===== config.mk =====
export PLATFORM = ihp-sg13g2
export DESIGN_NAME = spi_bus_arbiter
export DESIGN_NICKNAME = d
export VERILOG_FILES = /design/src/rtl/spi_arb_pkg.sv /design/src/rtl/spi_bus_arbiter_rr.sv /design/src/rtl/spi_bus_arbiter.sv
export SDC_FILE = /design/constraint.sdc
export NUM_CORES = 1
export LEC_CHECK = 0
export BUFFER_PORTS_ARGS = -buffer_cell sg13g2_buf_2
export CORE_UTILIZATION = 51
export DETAILED_ROUTE_END_ITERATION = 10
export PLACE_DENSITY_LB_ADDON = 0.1
export RECOVER_POWER = 100
export SYNTH_ARGS = -nofsm -noshare
export SYNTH_HDL_FRONTEND = slang
export SYNTH_HIERARCHICAL = 1
export SYNTH_SLANG_ARGS = --single-unit

===== constraint.sdc =====
create_clock -name clk -period 1 [get_ports clk]
set_input_delay 0.1 -clock clk [delete_from_list [all_inputs] [get_ports clk]]
set_output_delay 0.1 -clock clk [all_outputs]
set_load 0.03 [all_outputs]

===== src/rtl/spi_arb_pkg.sv =====
// Shared types and constants for the SPI bus arbiter and the requesters that sit on it.
package spi_arb_pkg;

   typedef enum logic [1:0] {
      IDLE  = 2'd0,
      ISSUE = 2'd1,
      BUSY  = 2'd2,
      GAP   = 2'd3
   } arb_state_e;

   localparam int unsigned DEF_NUM_REQ     = 2;
   localparam int unsigned DEF_GAP_CYC     = 4;
   localparam int unsigned DEF_TIMEOUT_CYC = 4096;

   localparam int unsigned CMD_W = 16;
   localparam int unsigned RD_W  = 8;

   // Command words shared with the requester FSMs (bit 15 set = register read)
   localparam logic [CMD_W-1:0] CMD_RD_FLAG      = 16'h8000;
   localparam logic [CMD_W-1:0] CMD_INERT_WHOAMI = 16'h8F00;
   localparam logic [CMD_W-1:0] CMD_INERT_INTCFG = 16'h0D02;
   localparam logic [CMD_W-1:0] CMD_INERT_PITCH  = 16'hA200;
   localparam logic [CMD_W-1:0] CMD_INERT_YAW    = 16'hA600;

endpackage


===== src/rtl/spi_bus_arbiter_rr.sv =====
// Combinational round-robin picker: first pending requester at or after the pointer.
module rr_arbiter
   import spi_arb_pkg::*;
#(
   parameter int unsigned N  = DEF_NUM_REQ,
   parameter int unsigned PW = $clog2(DEF_NUM_REQ)
) (
   input  logic [N-1:0]  pending,
   input  logic [PW-1:0] ptr,
   output logic [N-1:0]  grant,
   output logic          valid
);

   localparam int unsigned SW = PW + 1;

   logic [SW-1:0] sum;
   logic [PW-1:0] idx;
   logic          found;

   // Walk the requesters starting at ptr, wrapping modulo N
   always_comb begin
      grant = '0;
      found = 1'b0;
      sum   = '0;
      idx   = '0;
      for (int unsigned k = 0; k < N; k++) begin
         sum = {1'b0, ptr} + SW'(k);
         if (sum >= SW'(N)) sum = sum - SW'(N);
         idx = sum[PW-1:0];
         if (!found && pending[idx]) begin
            grant[idx] = 1'b1;
            found      = 1'b1;
         end
      end
      valid = found;
   end

endmodule


===== src/rtl/spi_bus_arbiter.sv =====
// Shares one SPI_mstr16 between NUM_REQ requesters: captures strobes, grants round-robin,
// returns done/rd_data to the owner and steers the master's SS_n to the owner's slave.
module spi_bus_arbiter
   import spi_arb_pkg::*;
#(
   parameter int unsigned NUM_REQ     = DEF_NUM_REQ,
   parameter int unsigned GAP_CYC     = DEF_GAP_CYC,
   parameter int unsigned TIMEOUT_CYC = DEF_TIMEOUT_CYC
) (
   input  logic                            clk,
   input  logic                            rst,
   input  logic [NUM_REQ-1:0]              req_wrt,
   input  logic [NUM_REQ-1:0][CMD_W-1:0]   req_cmd,
   output logic [NUM_REQ-1:0]              req_done,
   output logic [RD_W-1:0]                 req_rd_data,
   output logic [NUM_REQ-1:0]              req_busy,
   output logic                            mstr_wrt,
   output logic [CMD_W-1:0]                mstr_cmd,
   input  logic                            mstr_done,
   input  logic [RD_W-1:0]                 mstr_rd_data,
   input  logic                            mstr_SS_n,
   output logic [NUM_REQ-1:0]              SS_n_out,
   output logic [NUM_REQ-1:0]              err_ovf,
   output logic                            err_timeout
);

   localparam int unsigned PW = $clog2(NUM_REQ);
   localparam int unsigned GW = $clog2(GAP_CYC + 1);
   localparam int unsigned TW = $clog2(TIMEOUT_CYC + 1);

   arb_state_e                      state;
   logic [PW-1:0]                   owner;
   logic [PW-1:0]                   rr_ptr;
   logic [PW-1:0]                   grant_idx;
   logic [NUM_REQ-1:0]              pending;
   logic [NUM_REQ-1:0]              grant;
   logic                            grant_vld;
   logic [NUM_REQ-1:0][CMD_W-1:0]   cmd_q;
   logic [GW-1:0]                   gap_cnt;
   logic [TW-1:0]                   to_cnt;

   rr_arbiter #(
      .N  (NUM_REQ),
      .PW (PW)
   ) u_rr (
      .pending (pending),
      .ptr     (rr_ptr),
      .grant   (grant),
      .valid   (grant_vld)
   );

   always_comb begin
      grant_idx = '0;
      for (int unsigned i = 0; i < NUM_REQ; i++) begin
         if (grant[i]) grant_idx = PW'(i);
      end
   end

   // Owner stops counting as busy once its transaction reaches GAP
   always_comb begin
      for (int unsigned i = 0; i < NUM_REQ; i++) begin
         req_busy[i] = pending[i] | ((owner == PW'(i)) && ((state == ISSUE) || (state == BUSY)));
         SS_n_out[i] = ((owner == PW'(i)) && (state != IDLE)) ? mstr_SS_n : 1'b1;
      end
   end

   always_ff @(posedge clk) begin
      if (rst) begin
         state       <= IDLE;
         owner       <= '0;
         rr_ptr      <= '0;
         pending     <= '0;
         cmd_q       <= '0;
         mstr_wrt    <= 1'b0;
         mstr_cmd    <= '0;
         req_done    <= '0;
         req_rd_data <= '0;
         err_ovf     <= '0;
         err_timeout <= 1'b0;
         gap_cnt     <= '0;
         to_cnt      <= '0;
      end else begin
         mstr_wrt <= 1'b0;
         req_done <= '0;

         case (state)
            IDLE: begin
               if (grant_vld) begin
                  owner    <= grant_idx;
                  mstr_wrt <= 1'b1;
                  mstr_cmd <= cmd_q[grant_idx];
                  state    <= ISSUE;
               end
            end
            ISSUE: begin
               pending[owner] <= 1'b0;
               to_cnt         <= '0;
               state          <= BUSY;
            end
            BUSY: begin
               if (mstr_done) begin
                  req_rd_data     <= mstr_rd_data;
                  req_done[owner] <= 1'b1;
                  gap_cnt         <= '0;
                  state           <= GAP;
               end else begin
                  // Timeout is only flagged; the transaction keeps waiting for done
                  if (to_cnt == TW'(TIMEOUT_CYC - 1)) err_timeout <= 1'b1;
                  if (to_cnt != TW'(TIMEOUT_CYC)) to_cnt <= to_cnt + TW'(1);
               end
            end
            GAP: begin
               if (gap_cnt == GW'(GAP_CYC - 1)) begin
                  rr_ptr <= (owner == PW'(NUM_REQ - 1)) ? '0 : owner + PW'(1);
                  state  <= IDLE;
               end else begin
                  gap_cnt <= gap_cnt + GW'(1);
               end
            end
            default: state <= IDLE;
         endcase

         // Strobe capture; a strobe while busy is dropped and flagged
         for (int unsigned i = 0; i < NUM_REQ; i++) begin
            if (req_wrt[i]) begin
               if (req_busy[i]) begin
                  err_ovf[i] <= 1'b1;
               end else begin
                  pending[i] <= 1'b1;
                  cmd_q[i]   <= req_cmd[i];
               end
            end
         end
      end
   end

endmodule

; ---- Word-level counts from Yosys, hierarchy flattened
; Index checks and enable logic that the tools add are counted.
[op_classes]
add_sub_neg = 6
n_lt_le_gt_ge = 9
eq_ne = 12
n_mux = 38
bitwise_logic = 11
reduce_logical = 27
[ops]
columns = cell, count
row1 = 16-bit two-way mux, 2
row2 = 13-bit two-way mux, 2
row3 = 13-bit one-hot mux with 2 select lines, 1
row4 = 1-bit two-way mux, 20
row5 = 2-bit AND reduction, 7
row6 = "13-bit by 1-bit adder with 13-bit output, second input constant", 1
row7 = "13-bit by 12-bit equality test with 1-bit output, second input constant", 1
row8 = "13-bit inequality test, second input constant", 1
row9 = 2-bit two-way mux, 6
row10 = 3-bit AND reduction, 4
row11 = "2-bit inequality test, second input constant", 5
row12 = 1-bit logical AND, 8
row13 = "1-bit by 2-bit < comparator with 1-bit output, second input constant", 4
row14 = 2-bit one-hot mux with 4 select lines, 1
row15 = 3-bit two-way mux, 2
row16 = 1-bit inverter, 6
row17 = 3-bit one-hot mux with 2 select lines, 1
row18 = 2-bit nonzero test, 3
row19 = "2-bit equality test, second input constant", 2
row20 = "3-bit by 1-bit adder with 3-bit output, second input constant", 1
row21 = 1-bit demux with 1-bit select, 3
row22 = "3-bit by 2-bit equality test with 1-bit output, second input constant", 1
row23 = "1-bit greater-or-equal comparator, second input constant", 3
row24 = 3-bit OR reduction, 1
row25 = 15 further kinds, 17
[word_totals]
regBits = 84
in_bits = 46
out_inout_bits = 34
wordCells = 118

; ---- Longest topological paths before layout
; Gate-level depths: netlist of the first run.
[depth]
depth_word = 12
ltp_mapped = 7
ltp_nobuf = 5

; ---- Modules after synthesis
; The synthesis of the first run kept the hierarchy.
[modules_own_cells]
columns = module, instances, cells_per_inst, area_per_inst_um2, seq_area_each_um2
row1 = spi_bus_arbiter, 1, 433, 7767.3, 4115.1
row2 = rr_arbiter, 1, 5, 41.7, 0.0

; ---- Worst setup path before layout of the first run
; No wires, ideal clock.
[synth_path]
path_type = register to register
startpoint = reg state[1]
endpoint = reg cmd_q[10] (netlist bit)
setup_ns = 0.122
t_arrival_ns = 1.017
required_ns = 0.878
slack_ns = -0.139
path_stages_with_launch = 8
path_buffers = 3
synth_period_minus_slack_ns = 1.139
path_cell_list = dfrbpq_1 -> buf_8 -> xor2_1 -> a21o_1 -> nor2_1 -> buf_4 -> buf_8 -> mux2_1
[synth_via]
elab_chain_cells = 6
word_cells_on_any_way = 7
cone_classes = eq/ne (2) / bitwise (2) / reduce/logical (3)
[synth_lines]
columns = item, line
row1 = from (decl), spi_bus_arbiter.sv:31  ; arb_state_e state;
row2 = from (signal assigned), spi_bus_arbiter.sv:69  ; state <= IDLE;
row3 = from (signal assigned), spi_bus_arbiter.sv:92  ; state <= ISSUE;
row4 = from (signal assigned), spi_bus_arbiter.sv:98  ; state <= BUSY;
row5 = 2-bit by 1-bit equality test with 1-bit output / 2-bit equality test (equally long branches), spi_bus_arbiter.sv:62  ; req_busy[i] = pending[i] | ((owner == PW'(i)) && ((state == ISSUE) || (state == BUSY)));
row6 = 1-bit logical OR (*), spi_bus_arbiter.sv:62
row7 = 1-bit logical AND (*), spi_bus_arbiter.sv:62
row8 = 1-bit bitwise OR (*), spi_bus_arbiter.sv:62
row9 = via req_busy[0], spi_bus_arbiter.sv:16  ; output logic [NUM_REQ-1:0] req_busy,
row10 = 1-bit inverter (no line) (*), n/a
row11 = 2-bit AND reduction (no line) (*), n/a
row12 = "to (signal, indexed assignment)", spi_bus_arbiter.sv:130  ; cmd_q[i] <= req_cmd[i];
row13 = to (decl), spi_bus_arbiter.sv:38  ; logic [NUM_REQ-1:0][CMD_W-1:0] cmd_q;
; The timed path passes the listed nets; every way through them passes the cells marked *.
; A chain may end at the register's enable or synchronous reset.

; ---- Worst setup path in the final report of the first run
[layout_path]
startpoint = reg state[0]
endpoint = out req_busy[0]
[layout_via]
elab_chain_cells = 4
word_cells_on_any_way = 5
cone_classes = eq/ne (2) / bitwise (1) / reduce/logical (2)
[layout_lines]
columns = item, line
row1 = 2-bit by 1-bit equality test with 1-bit output / 2-bit equality test (equally long branches), spi_bus_arbiter.sv:62
row2 = 1-bit logical OR (*), spi_bus_arbiter.sv:62
row3 = 1-bit logical AND (*), spi_bus_arbiter.sv:62
row4 = 1-bit bitwise OR (*), spi_bus_arbiter.sv:62
row5 = to (decl), spi_bus_arbiter.sv:16
; Mark *: on every way between the ends. The rest lies on a longest branch, timed or not.

==> results of run 1 <==
==> area by class of cell <==
class	instances	share of cell area, %
clock buffers	20	3.920
clock inverters	12	0.6190
inverters	9	0.4814
multi-input cells	310	31.86
flip-flops and latches	84	39.03
tie cells	84	5.777
repair buffers	173	18.31
==> sequential cells by signal, summed over array words and instances, names as in the netlist, 2 cells and up <==
signal / count
req_done: 2
state: 2
mstr_cmd: 16
to_cnt: 13
cmd_q: 32
req_rd_data: 8
err_ovf: 2
pending: 2
gap_cnt: 3
==> layer usage <==
layer	track usage, %	vias to the layer above	wire length [µm]	share of wire (%)
Metal1	-	1937	-	-
Metal5	0	-	0	0
Metal4	0.2496	0	418	2.9
Metal3	11.03	73	5514	38
Metal2	21.45	1495	8486	59
==> worst max-delay path: stages, from the launching register on <==
cell and delay [ns]:
dfrbpq_2 0.21, xor2_1 0.16, a21o_2 0.18, buf_8 0.09
buf_8 0.07
==> per-stage QoR <==
step | instance area (µm²) | hold slack (ns) | TNS, ns | total power [mW] | worst slack, ns
3_3_place_gp | 9440 | 0.2707 | 0 | 6.382 | 0.004821
4_1_cts | 10350 | 0.002494 | -2.890 | 8.755 | -0.1321
3_5_place_dp | 9440 | 0.2734 | -0.3099 | 6.408 | -0.02537
6_report | 10550 | 0.02125 | -3.774 | 8.761 | -0.1376
5_1_grt | 10550 | 0.0007687 | -6.449 | 9.067 | -0.1878
2_1_floorplan | 8490 | 0.2058 | -1.114 | 5.983 | -0.05570
==> placed cells by master, fill, tap and decap left out, types with 2 or more instances in the layout <==
master          n
xor2_1          2
inv_1          20
nand2_2         4
and2_2          3
nor2_2          6
buf_16          2
tiehi          84
mux2_1         49
a21o_2          2
dfrbpq_2        2
buf_2          55
a22oi_1         3
buf_4           5
buf_1          79
dlygate4sd3_1  16
o21ai_1        17
a21oi_2         2
nand2_1        30
a21oi_1        19
xnor2_1         3
nor2_1         46
dfrbpq_1       82
buf_8          36
nand3b_1        4
nand2b_1        4
nor3_1         18
nor2b_1        65
nor3_2          7
or4_1           4
nand4_1         2
nand3_1         3
nor4_2          3
and2_1          5
==> power breakdown <==
| part | switching [mW] | total (mW) | internal [mW] |
|---|---|---|---|
| clock | 0.896 | 2.17 | 1.28 |
| combinational | 0.739 | 1.57 | 0.832 |
| sequential | 0.0990 | 5.02 | 4.92 |
==> how the worst min path moves through the flow <==
stage	depth (start not counted)	slack (ns)	endpoint
after detailed placement	2	0.27	err_ovf[1]
after floorplan	2	0.21	req_rd_data[0]
after CTS	2	0.002	mstr_wrt
after global routing	3	0.0008	cmd_q[25]
final	3	0.02	cmd_q[25]
after global placement	3	0.27	req_rd_data[6]
==> timing repair <==
action                                  CTS  global route
resized for setup                        29            28
endpoints found under the hold margin    12             6
setup buffers                             8             2
pin swaps                                 7             4
hold buffers                             10             6
endpoints found under the setup margin   36            80
==> summary.txt, run 1 <==
========================================================================================
Crit path from ............................................................     state[0]
Logic depth of the worst register-to-register path ........................            6
Cell row count ............................................................           32
WL per Instance ...........................................................     20.84 µm
Number of setup violations in the final report ............................           43
Number of placed instances, taps included .................................          635
CTS Sinks .................................................................           84
Area taken by flip-flops and latches ......................................     4119 µm²
Min cycle time layout .....................................................     1.138 ns
Peak Freq .................................................................    879.0 MHz
Pre-antenna DRT Iters .....................................................            4
Detailed Route Iter0 Violations ...........................................          174
Die outline area ..........................................................    25160 µm²
Endpoint of the most critical setup path ..................................  req_busy[0]
Capture point of the worst reg-to-reg path ................................    cmd_q[26]
Final worst setup slack ...................................................   -0.1376 ns
Element type at the critical path end .....................................   output pin
Cell area after technology mapping ........................................     7795 µm²
Power per cell area ....................................................... 830.2 nW/µm²
Final cell count without fillers ..........................................          692
Synth-to-Final Area Change ................................................       35.38%
Overflow left after global routing ........................................            0
Final core utilization ....................................................       70.72%
Final Hold Vio Count ......................................................            0
Bufs on Longest Clock Path ................................................            2
Hold/Removal Path Class ...................................................       in2reg
Setup repair after global routing missed its margin .......................         true
Port Buffer Count .........................................................           79
Ant diodes ................................................................            0
Maximum number of pins on one net before global-route repair ..............           17
Maximum fanout encountered on the critical timing path ....................            3
Detail-routed via count per cell ..........................................        5.065
Final antenna-violating net count .........................................            0
Register clock-pin slew on the reported worst setup and hold paths ........      0.04 ns
Antenna violations before repair ..........................................            0
Portion of the clock cycle consumed by the worst path in the final layout .       113.8%
Area of combinational cells with multiple inputs ..........................     3362 µm²
Synthesized instance count ................................................          436
Worst setup path class ....................................................      reg2out
H-tree Lvls ...............................................................            4
Violated checks ........................................................... max-fanout violations, negative setup slack
WL final ..................................................................     14420 µm
Initial standard-cell utilization of the core .............................       52.24%
Core Region ...............................................................    14920 µm²
Global-route wire length before repair ....................................     22890 µm
Number of maximum-capacitance violations ..................................            0
Count of unresolved DRC violations after routing ..........................            0
Chip Width ................................................................     158.6 µm
Total Nets Final ..........................................................          725
GP Congestion .............................................................       0.4941
Placed wire-length estimate after detailed placement ......................     11070 µm
I/O pin total .............................................................           80
Arrival time of data at the critical path endpoint ........................      1.04 ns
Critical Path Source Type .................................................     register
Hold path start ...........................................................  req_cmd[25]
Skew-Pair Late Insertion Delay ............................................      0.34 ns
Share of final-layout standard cells stronger than drive strength 1 .......       19.08%
Worst reg-to-reg setup slack ..............................................     -0.11 ns
Mean post-synth cell area .................................................    17.88 µm²
Number of warnings reported in the yosys synthesis log ....................            4
Total number of vias ......................................................         3505
Total number of tap cells .................................................            0
Result of the run ......................................................... finished with violations
Leak pwr ..................................................................     337.3 nW
TritonCTS clock tree ......................................................         done
Max-fanout violation count ................................................            1
Critical register-to-register path startpoint .............................     state[1]
Die H .....................................................................     158.6 µm
Max-slew headroom at the worst pin ........................................       90.37%
Number of buffers created by CTS ..........................................           17
Number of global-route vias before repair .................................         3661
Max Clock Skew ............................................................  0.004119 ns
Total count of max-transition violations in the final report ..............            0
Worst vdd rail ir drop ....................................................     8.867 mV
Number of fillers in the final layout .....................................          736
Required @ worst endpoint .................................................      0.90 ns
Worst-margin pin slew .....................................................    0.2415 ns
Root cell of the clock tree ...............................................        buf_4
Total global-route track usage ............................................       7.854%
========================================================================================
Power figures use the tool's default switching activity.
==> run 2, diff against run 1 <==
--- a/config.mk
+++ b/config.mk
@@ -6,10 +6,10 @@
 export NUM_CORES = 1
 export LEC_CHECK = 0
 export BUFFER_PORTS_ARGS = -buffer_cell sg13g2_buf_2
-export CORE_UTILIZATION = 51
+export CORE_MARGIN = 20
+export CORE_UTILIZATION = 25
 export DETAILED_ROUTE_END_ITERATION = 10
 export PLACE_DENSITY_LB_ADDON = 0.1
-export RECOVER_POWER = 100
 export SYNTH_ARGS = -nofsm -noshare
 export SYNTH_HDL_FRONTEND = slang
 export SYNTH_HIERARCHICAL = 1
==> run 2 against run 1 <==
- the flow still finishes with violations (max-fanout violations, negative setup slack)
- sequential cell count unchanged
- setup slack better by 0.079 ns
- non-clock buffer count rose by 8
- sequential share of layout area shrank 0.95 points
- die area grew 86%
- highest routed layer unchanged
- cell count grew 1.2%
- critical path depth is 3 higher
- via count grew 0.37%
==> summary.txt, run 2 (synthesized netlist as in run 1, its figures left out) <==
========================================================================================
Total negative slack for setup checks .....................................    -1.256 ns
Hold path start ...........................................................  req_cmd[14]
Maximum number of pins on one net before global-route repair ..............           17
Skew-Pair Late Insertion Delay ............................................      0.30 ns
Register ranked first by flip-flop count ..................................        cmd_q
Required @ worst endpoint .................................................      1.18 ns
Metal3 routed WL ..........................................................      7419 µm
Overflow left after global routing ........................................            0
Ant diodes ................................................................            0
Element type at the critical path end .....................................     register
Die H .....................................................................     216.6 µm
Max Clock Skew ............................................................  0.002527 ns
Arrival time of data at the critical path endpoint ........................      1.24 ns
Power, Total ..............................................................     10.16 mW
Global-route wire length before repair ....................................     24910 µm
Final Hold Vio Count ......................................................            0
Max-slew headroom at the worst pin ........................................       93.01%
Hold/Removal Path Class ...................................................       in2reg
Logic depth of the worst register-to-register path ........................            7
I/O pin total .............................................................           80
Total count of max-transition violations in the final report ..............            0
Total number of vias ......................................................         3518
Worst hold path cell count ................................................            3
Result of the run ......................................................... finished with violations
Worst setup path class ....................................................      reg2reg
Count of buffering cells on the critical path with inverters included .....            3
Detail-routed via count per cell ..........................................        5.026
Number of global-route vias before repair .................................         3807
Most common cell after layout, fill and taps aside ........................        buf_2
Core Region ...............................................................    30630 µm²
Share of final-layout standard cells stronger than drive strength 1 .......       21.14%
Critical Path Source Type .................................................     register
Violated checks ........................................................... max-fanout violations, negative setup slack
Placement Setup Slack .....................................................  -0.03934 ns
CTS Sinks .................................................................           84
Final antenna-violating net count .........................................            0
Chip Width ................................................................     216.6 µm
Top library cells by usage in the layout, fill and taps aside ............. 86 x buf_2, 84 x tiehi, 81 x dfrbpq_1
Antenna violations before repair ..........................................            0
Number of buffers created by CTS ..........................................           17
Flip-flop count of the largest register, all copies and words added .......           32
GP Congestion .............................................................       0.5290
Critical-path top delay cell ..............................................     dfrbpq_2
Number of maximum-capacitance violations ..................................            0
Cell row count ............................................................           46
Number of placed instances, taps included .................................          644
Initial standard-cell utilization of the core .............................       25.45%
Worst vdd rail ir drop ....................................................     37.60 mV
Largest stage delay on the critical path ..................................      0.21 ns
Capture point of the worst reg-to-reg path ................................     cmd_q[1]
Critical register-to-register path startpoint .............................     state[1]
Synth-to-Final Area Change ................................................       38.80%
WL final ..................................................................     16130 µm
Metal4 layer wire length in the routed design .............................        85 µm
Largest delay share family, worst path .................................... buffers and inverters
Portion of the clock cycle consumed by the worst path in the final layout .       105.9%
Bufs on Longest Clock Path ................................................            2
Pre-antenna DRT Iters .....................................................            4
Total number of tap cells .................................................            0
Max-fanout violation count ................................................            1
Die outline area ..........................................................    46900 µm²
Peak Freq .................................................................    944.5 MHz
WL per Instance ...........................................................     23.05 µm
Power per cell area ....................................................... 939.3 nW/µm²
Maximum fanout encountered on the critical timing path ....................            7
Metal2 WL .................................................................      8628 µm
Number of setup violations in the final report ............................           37
Total Nets Final ..........................................................          733
Worst-margin pin slew .....................................................    0.1752 ns
Sink of the worst hold path ...............................................    cmd_q[14]
Port Buffer Count .........................................................           79
Worst-case hold slack .....................................................   0.05866 ns
Leak pwr ..................................................................      1296 nW
Largest registers ......................................................... cmd_q (32), mstr_cmd (16), to_cnt (13)
TritonCTS clock tree ......................................................         done
Sequence of cells on the critical path .................................... xor2_1 > a21o_2 > buf_1 > nor2_2 > buf_8 > buf_2 > mux2_1
Total global-route track usage ............................................       4.710%
Setup repair after global routing missed its margin .......................         true
Root cell of the clock tree ...............................................        buf_8
Worst reg-to-reg setup slack ..............................................     -0.06 ns
H-tree Lvls ...............................................................            4
Register clock-pin slew on the reported worst setup and hold paths ........      0.03 ns
Detailed Route Iter0 Violations ...........................................           86
Placed wire-length estimate after detailed placement ......................     12450 µm
Final cell count without fillers ..........................................          700
Final worst setup slack ...................................................  -0.05879 ns
Count of unresolved DRC violations after routing ..........................            0
Min cycle time layout .....................................................     1.059 ns
========================================================================================
## run 2: changes by cell type in the layout (fill, tap and decap cells not counted), sizes merged
cell	delta
buf	+14
dlygate4sd3	-6
## run 2: layout make-up
cell class	instances	area, µm²
fill	2012	19810
clock inverter	12	65.32
clock buffer	20	771.1
multi-input combinational	310	3284
inverter	9	50.80
tie	84	609.6
sequential	84	4121
timing repair buffer	181	1918
## run 2: how the worst max path moves through the flow
stage	startpoint	end	cells past startpoint
after global routing	state[1]	req_busy[0]	4
after detailed placement	state[1]	cmd_q[27]	5
after CTS	state[1]	cmd_q[10]	7
after global placement	pending[0]	mstr_cmd[8]	6
final	state[1]	cmd_q[1]	7
after floorplan	state[1]	cmd_q[10]	7
## run 2: worst reg2reg max path, delay by kind of cell, from the launching register on
| family | cells | stage delay (ns) |
|---|---|---|
| mux | 1 | 0.15 |
| buf+inv | 3 | 0.26 |
| xor+xnor | 1 | 0.12 |
| simple gates | 1 | 0.06 |
| compound gates | 1 | 0.15 |
| flops | 1 | 0.21 |
## run 2: metrics by stage
stage | instance area [µm²] | utilization (%)
floorplan | 8490 | -
global route | 10820 | 35.32
CTS | 10700 | 34.94
global placement | 9477 | 30.94
finish | 10820 | 35.32
detailed placement | 9491 | 30.99
## run 2: power by group
part           switching [mW]  internal (mW)  total [mW]
Combinational           0.718          0.809        1.53
Clock                    1.14           2.46        3.60
Sequential              0.105           4.93        5.03
## run 2: per-layer routing
| metal | vias to the layer above | share of wire (%) | GRT usage [%] |
|---|---|---|---|
| Metal5 | - | 0 | 0 |
| Metal3 | 19 | 46 | 7.915 |
| Metal4 | 0 | 0.53 | 0 |
| Metal2 | 1544 | 53 | 11.28 |
| Metal1 | 1955 | - | - |
## run 2: timing repair
action                                  4_1_cts  5_1_grt
resized for setup                            24       11
endpoints found under the setup margin       48       75
setup buffers                                 4       10
hold buffers                                 10        0
hold endpoints to repair                     10        0
pin swaps                                    11        6
==> run 3, diff against run 2 <==
==> constraint.sdc (replaced) <==
create_clock -name clk -period 1.2 [get_ports clk]
set_input_delay 0.12 -clock clk [delete_from_list [all_inputs] [get_ports clk]]
set_output_delay 0.12 -clock clk [all_outputs]
set_load 0.03 [all_outputs]
==> run 3 against run 2 <==
- the flow finishes with violations (max-fanout violations)
- clock power decreased by 17%
- clock skew increased by 0.0068 ns
- count of clock-buffer cells in the layout fell by 3
- design area decreased by 5.4%
- largest cell class unchanged
- largest power group unchanged
==> summary.txt, run 3 (synthesized netlist as in run 1, its figures left out) <==
========================================================================================
Post-placement cell area ..................................................     9194 µm²
Largest registers ......................................................... cmd_q (32), mstr_cmd (16), to_cnt (13)
Peak Freq .................................................................    914.1 MHz
Chip Width ................................................................     216.6 µm
Total global-route track usage ............................................       4.788%
Total number of vias ......................................................         3369
Number of global-route vias before repair .................................         3821
Register ranked first by flip-flop count ..................................        cmd_q
Die H .....................................................................     216.6 µm
Max Clock Skew ............................................................  0.009282 ns
Skew-Pair Late Insertion Delay ............................................      0.31 ns
Global-route wire length before repair ....................................     24940 µm
Total number of tap cells .................................................            0
Number of maximum-capacitance violations ..................................            0
Worst-case hold slack .....................................................   0.03181 ns
H-tree Lvls ...............................................................            4
Total Nets Final ..........................................................          694
Final antenna-violating net count .........................................            0
Power per cell area ....................................................... 809.5 nW/µm²
Most common cell after layout, fill and taps aside ........................        tiehi
Hold/Removal Path Class ...................................................       in2reg
Maximum number of pins on one net before global-route repair ..............           17
Antenna violations before repair ..........................................            0
Bufs on Longest Clock Path ................................................            2
Max-slew headroom at the worst pin ........................................       91.62%
Flip-flop count of the largest register, all copies and words added .......           32
Top library cells by usage in the layout, fill and taps aside ............. 84 x tiehi, 82 x dfrbpq_1, 81 x buf_2
Register clock-pin slew on the reported worst setup and hold paths ........      0.03 ns
Critical-path top delay cell ..............................................     dfrbpq_2
Total count of max-transition violations in the final report ..............            0
Maximum fanout encountered on the critical timing path ....................            5
Worst reg-to-reg setup slack ..............................................      0.12 ns
Count of buffering cells on the critical path with inverters included .....            2
Detailed Route Iter0 Violations ...........................................           74
CTS Sinks .................................................................           84
Final cell count without fillers ..........................................          658
Cell row count ............................................................           46
Logic depth of the worst register-to-register path ........................            6
Leak pwr ..................................................................      1323 nW
Final Hold Vio Count ......................................................            0
GP Congestion .............................................................       0.5344
Violated checks ........................................................... max-fanout violations
Required @ worst endpoint .................................................      1.08 ns
Final cell area excluding filler cells ....................................    10240 µm²
Port Buffer Count .........................................................           79
Min cycle time layout .....................................................     1.094 ns
Sequence of cells on the critical path .................................... xor2_1 > a21o_1 > buf_2 > buf_8
Largest stage delay on the critical path ..................................      0.20 ns
Max-fanout violation count ................................................            1
Worst vdd rail ir drop ....................................................     14.45 mV
Top metal layer carrying routed signals ...................................       Metal4
WL final ..................................................................     15870 µm
WL per Instance ...........................................................     24.12 µm
Result of the run ......................................................... finished with violations
Core Region ...............................................................    30630 µm²
Initial standard-cell utilization of the core .............................       25.45%
Synth-to-Final Area Change ................................................       31.33%
Placed wire-length estimate after detailed placement ......................     12450 µm
Worst hold path cell count ................................................            3
Worst setup path class ....................................................      reg2out
I/O pin total .............................................................           80
Count of unresolved DRC violations after routing ..........................            0
TritonCTS clock tree ......................................................         done
Detail-routed via count per cell ..........................................        5.120
Arrival time of data at the critical path endpoint ........................      0.97 ns
Root cell of the clock tree ...............................................        buf_8
Share of final-layout standard cells stronger than drive strength 1 .......       18.39%
Ant diodes ................................................................            0
Critical Path Source Type .................................................     register
Number of buffers created by CTS ..........................................           17
Logic depth of the worst path, buffers included ...........................            4
Number of setup violations in the final report ............................            0
Pre-antenna DRT Iters .....................................................            4
Largest delay share family, worst path ....................................   flip-flops
Final core utilization ....................................................       33.42%
Die outline area ..........................................................    46900 µm²
Portion of the clock cycle consumed by the worst path in the final layout .       91.17%
Metal3 routed WL ..........................................................      7835 µm
Setup repair after global routing missed its margin .......................         true
Total negative slack for setup checks .....................................         0 ns
Metal2 WL .................................................................      7842 µm
Worst-margin pin slew .....................................................    0.2102 ns
Overflow left after global routing ........................................            0
Metal4 layer wire length in the routed design .............................       194 µm
Element type at the critical path end .....................................   output pin
Number of placed instances, taps included .................................          619
========================================================================================
run 3: report_power, final:
part | internal (mW) | total [mW] | switching, mW
Sequential | 4.10 | 4.19 | 0.0861
Combinational | 0.552 | 1.12 | 0.564
Clock | 2.03 | 2.98 | 0.951
Total | 6.68 | 8.29 | 1.60
run 3: worst paths after layout:
check | endpoint | start
worst max-delay path | req_busy[1] | state[0]
worst min-delay path | err_ovf[0] | req_wrt[0]
worst min register to register | err_ovf[0] | err_ovf[0]
worst max register to register | cmd_q[3] | state[0]
run 3: tightest hold or removal path: cells and delay by family:
family                 cells  cell delay, ns
AND/OR/NAND/NOR            1            0.03
AO/OA/AOI/OAI              1            0.07
buffers and inverters      1            0.08
run 3: area by class of cell:
| type | count | area (µm²) |
|---|---|---|
| Multi-Input combinational cell | 310 | 3233 |
| Clock buffer | 17 | 749.3 |
| Fill cell | 2044 | 20390 |
| Sequential cell | 84 | 4119 |
| Clock inverter | 12 | 65.32 |
| Tie cell | 84 | 609.6 |
| Inverter | 9 | 50.80 |
| Timing Repair Buffer | 142 | 1410 |
run 3: timing repair:
item,in CTS,in global routing
gates cloned,0,0
setup endpoints to repair,4,14
pin swaps,1,3
setup buffers,0,2
hold endpoints to repair,9,0
hold buffers,9,0
resized for setup,6,10
run 3: routing by layer:
metal   global-route usage, %  up-vias
Metal1                      -     1868
Metal4                      0        0
Metal2                  10.63     1475
Metal5                      0        -
Metal3                  8.687       26
run 3: metrics by stage:
step | setup slack (ns) | power, mW
floorplan | 0.06127 | 4.946
global placement | 0.05392 | 5.297
detailed placement | 0.02064 | 5.298
CTS | 0.003478 | 8.370
global route | -0.007236 | 8.636
finish | 0.1060 | 8.287
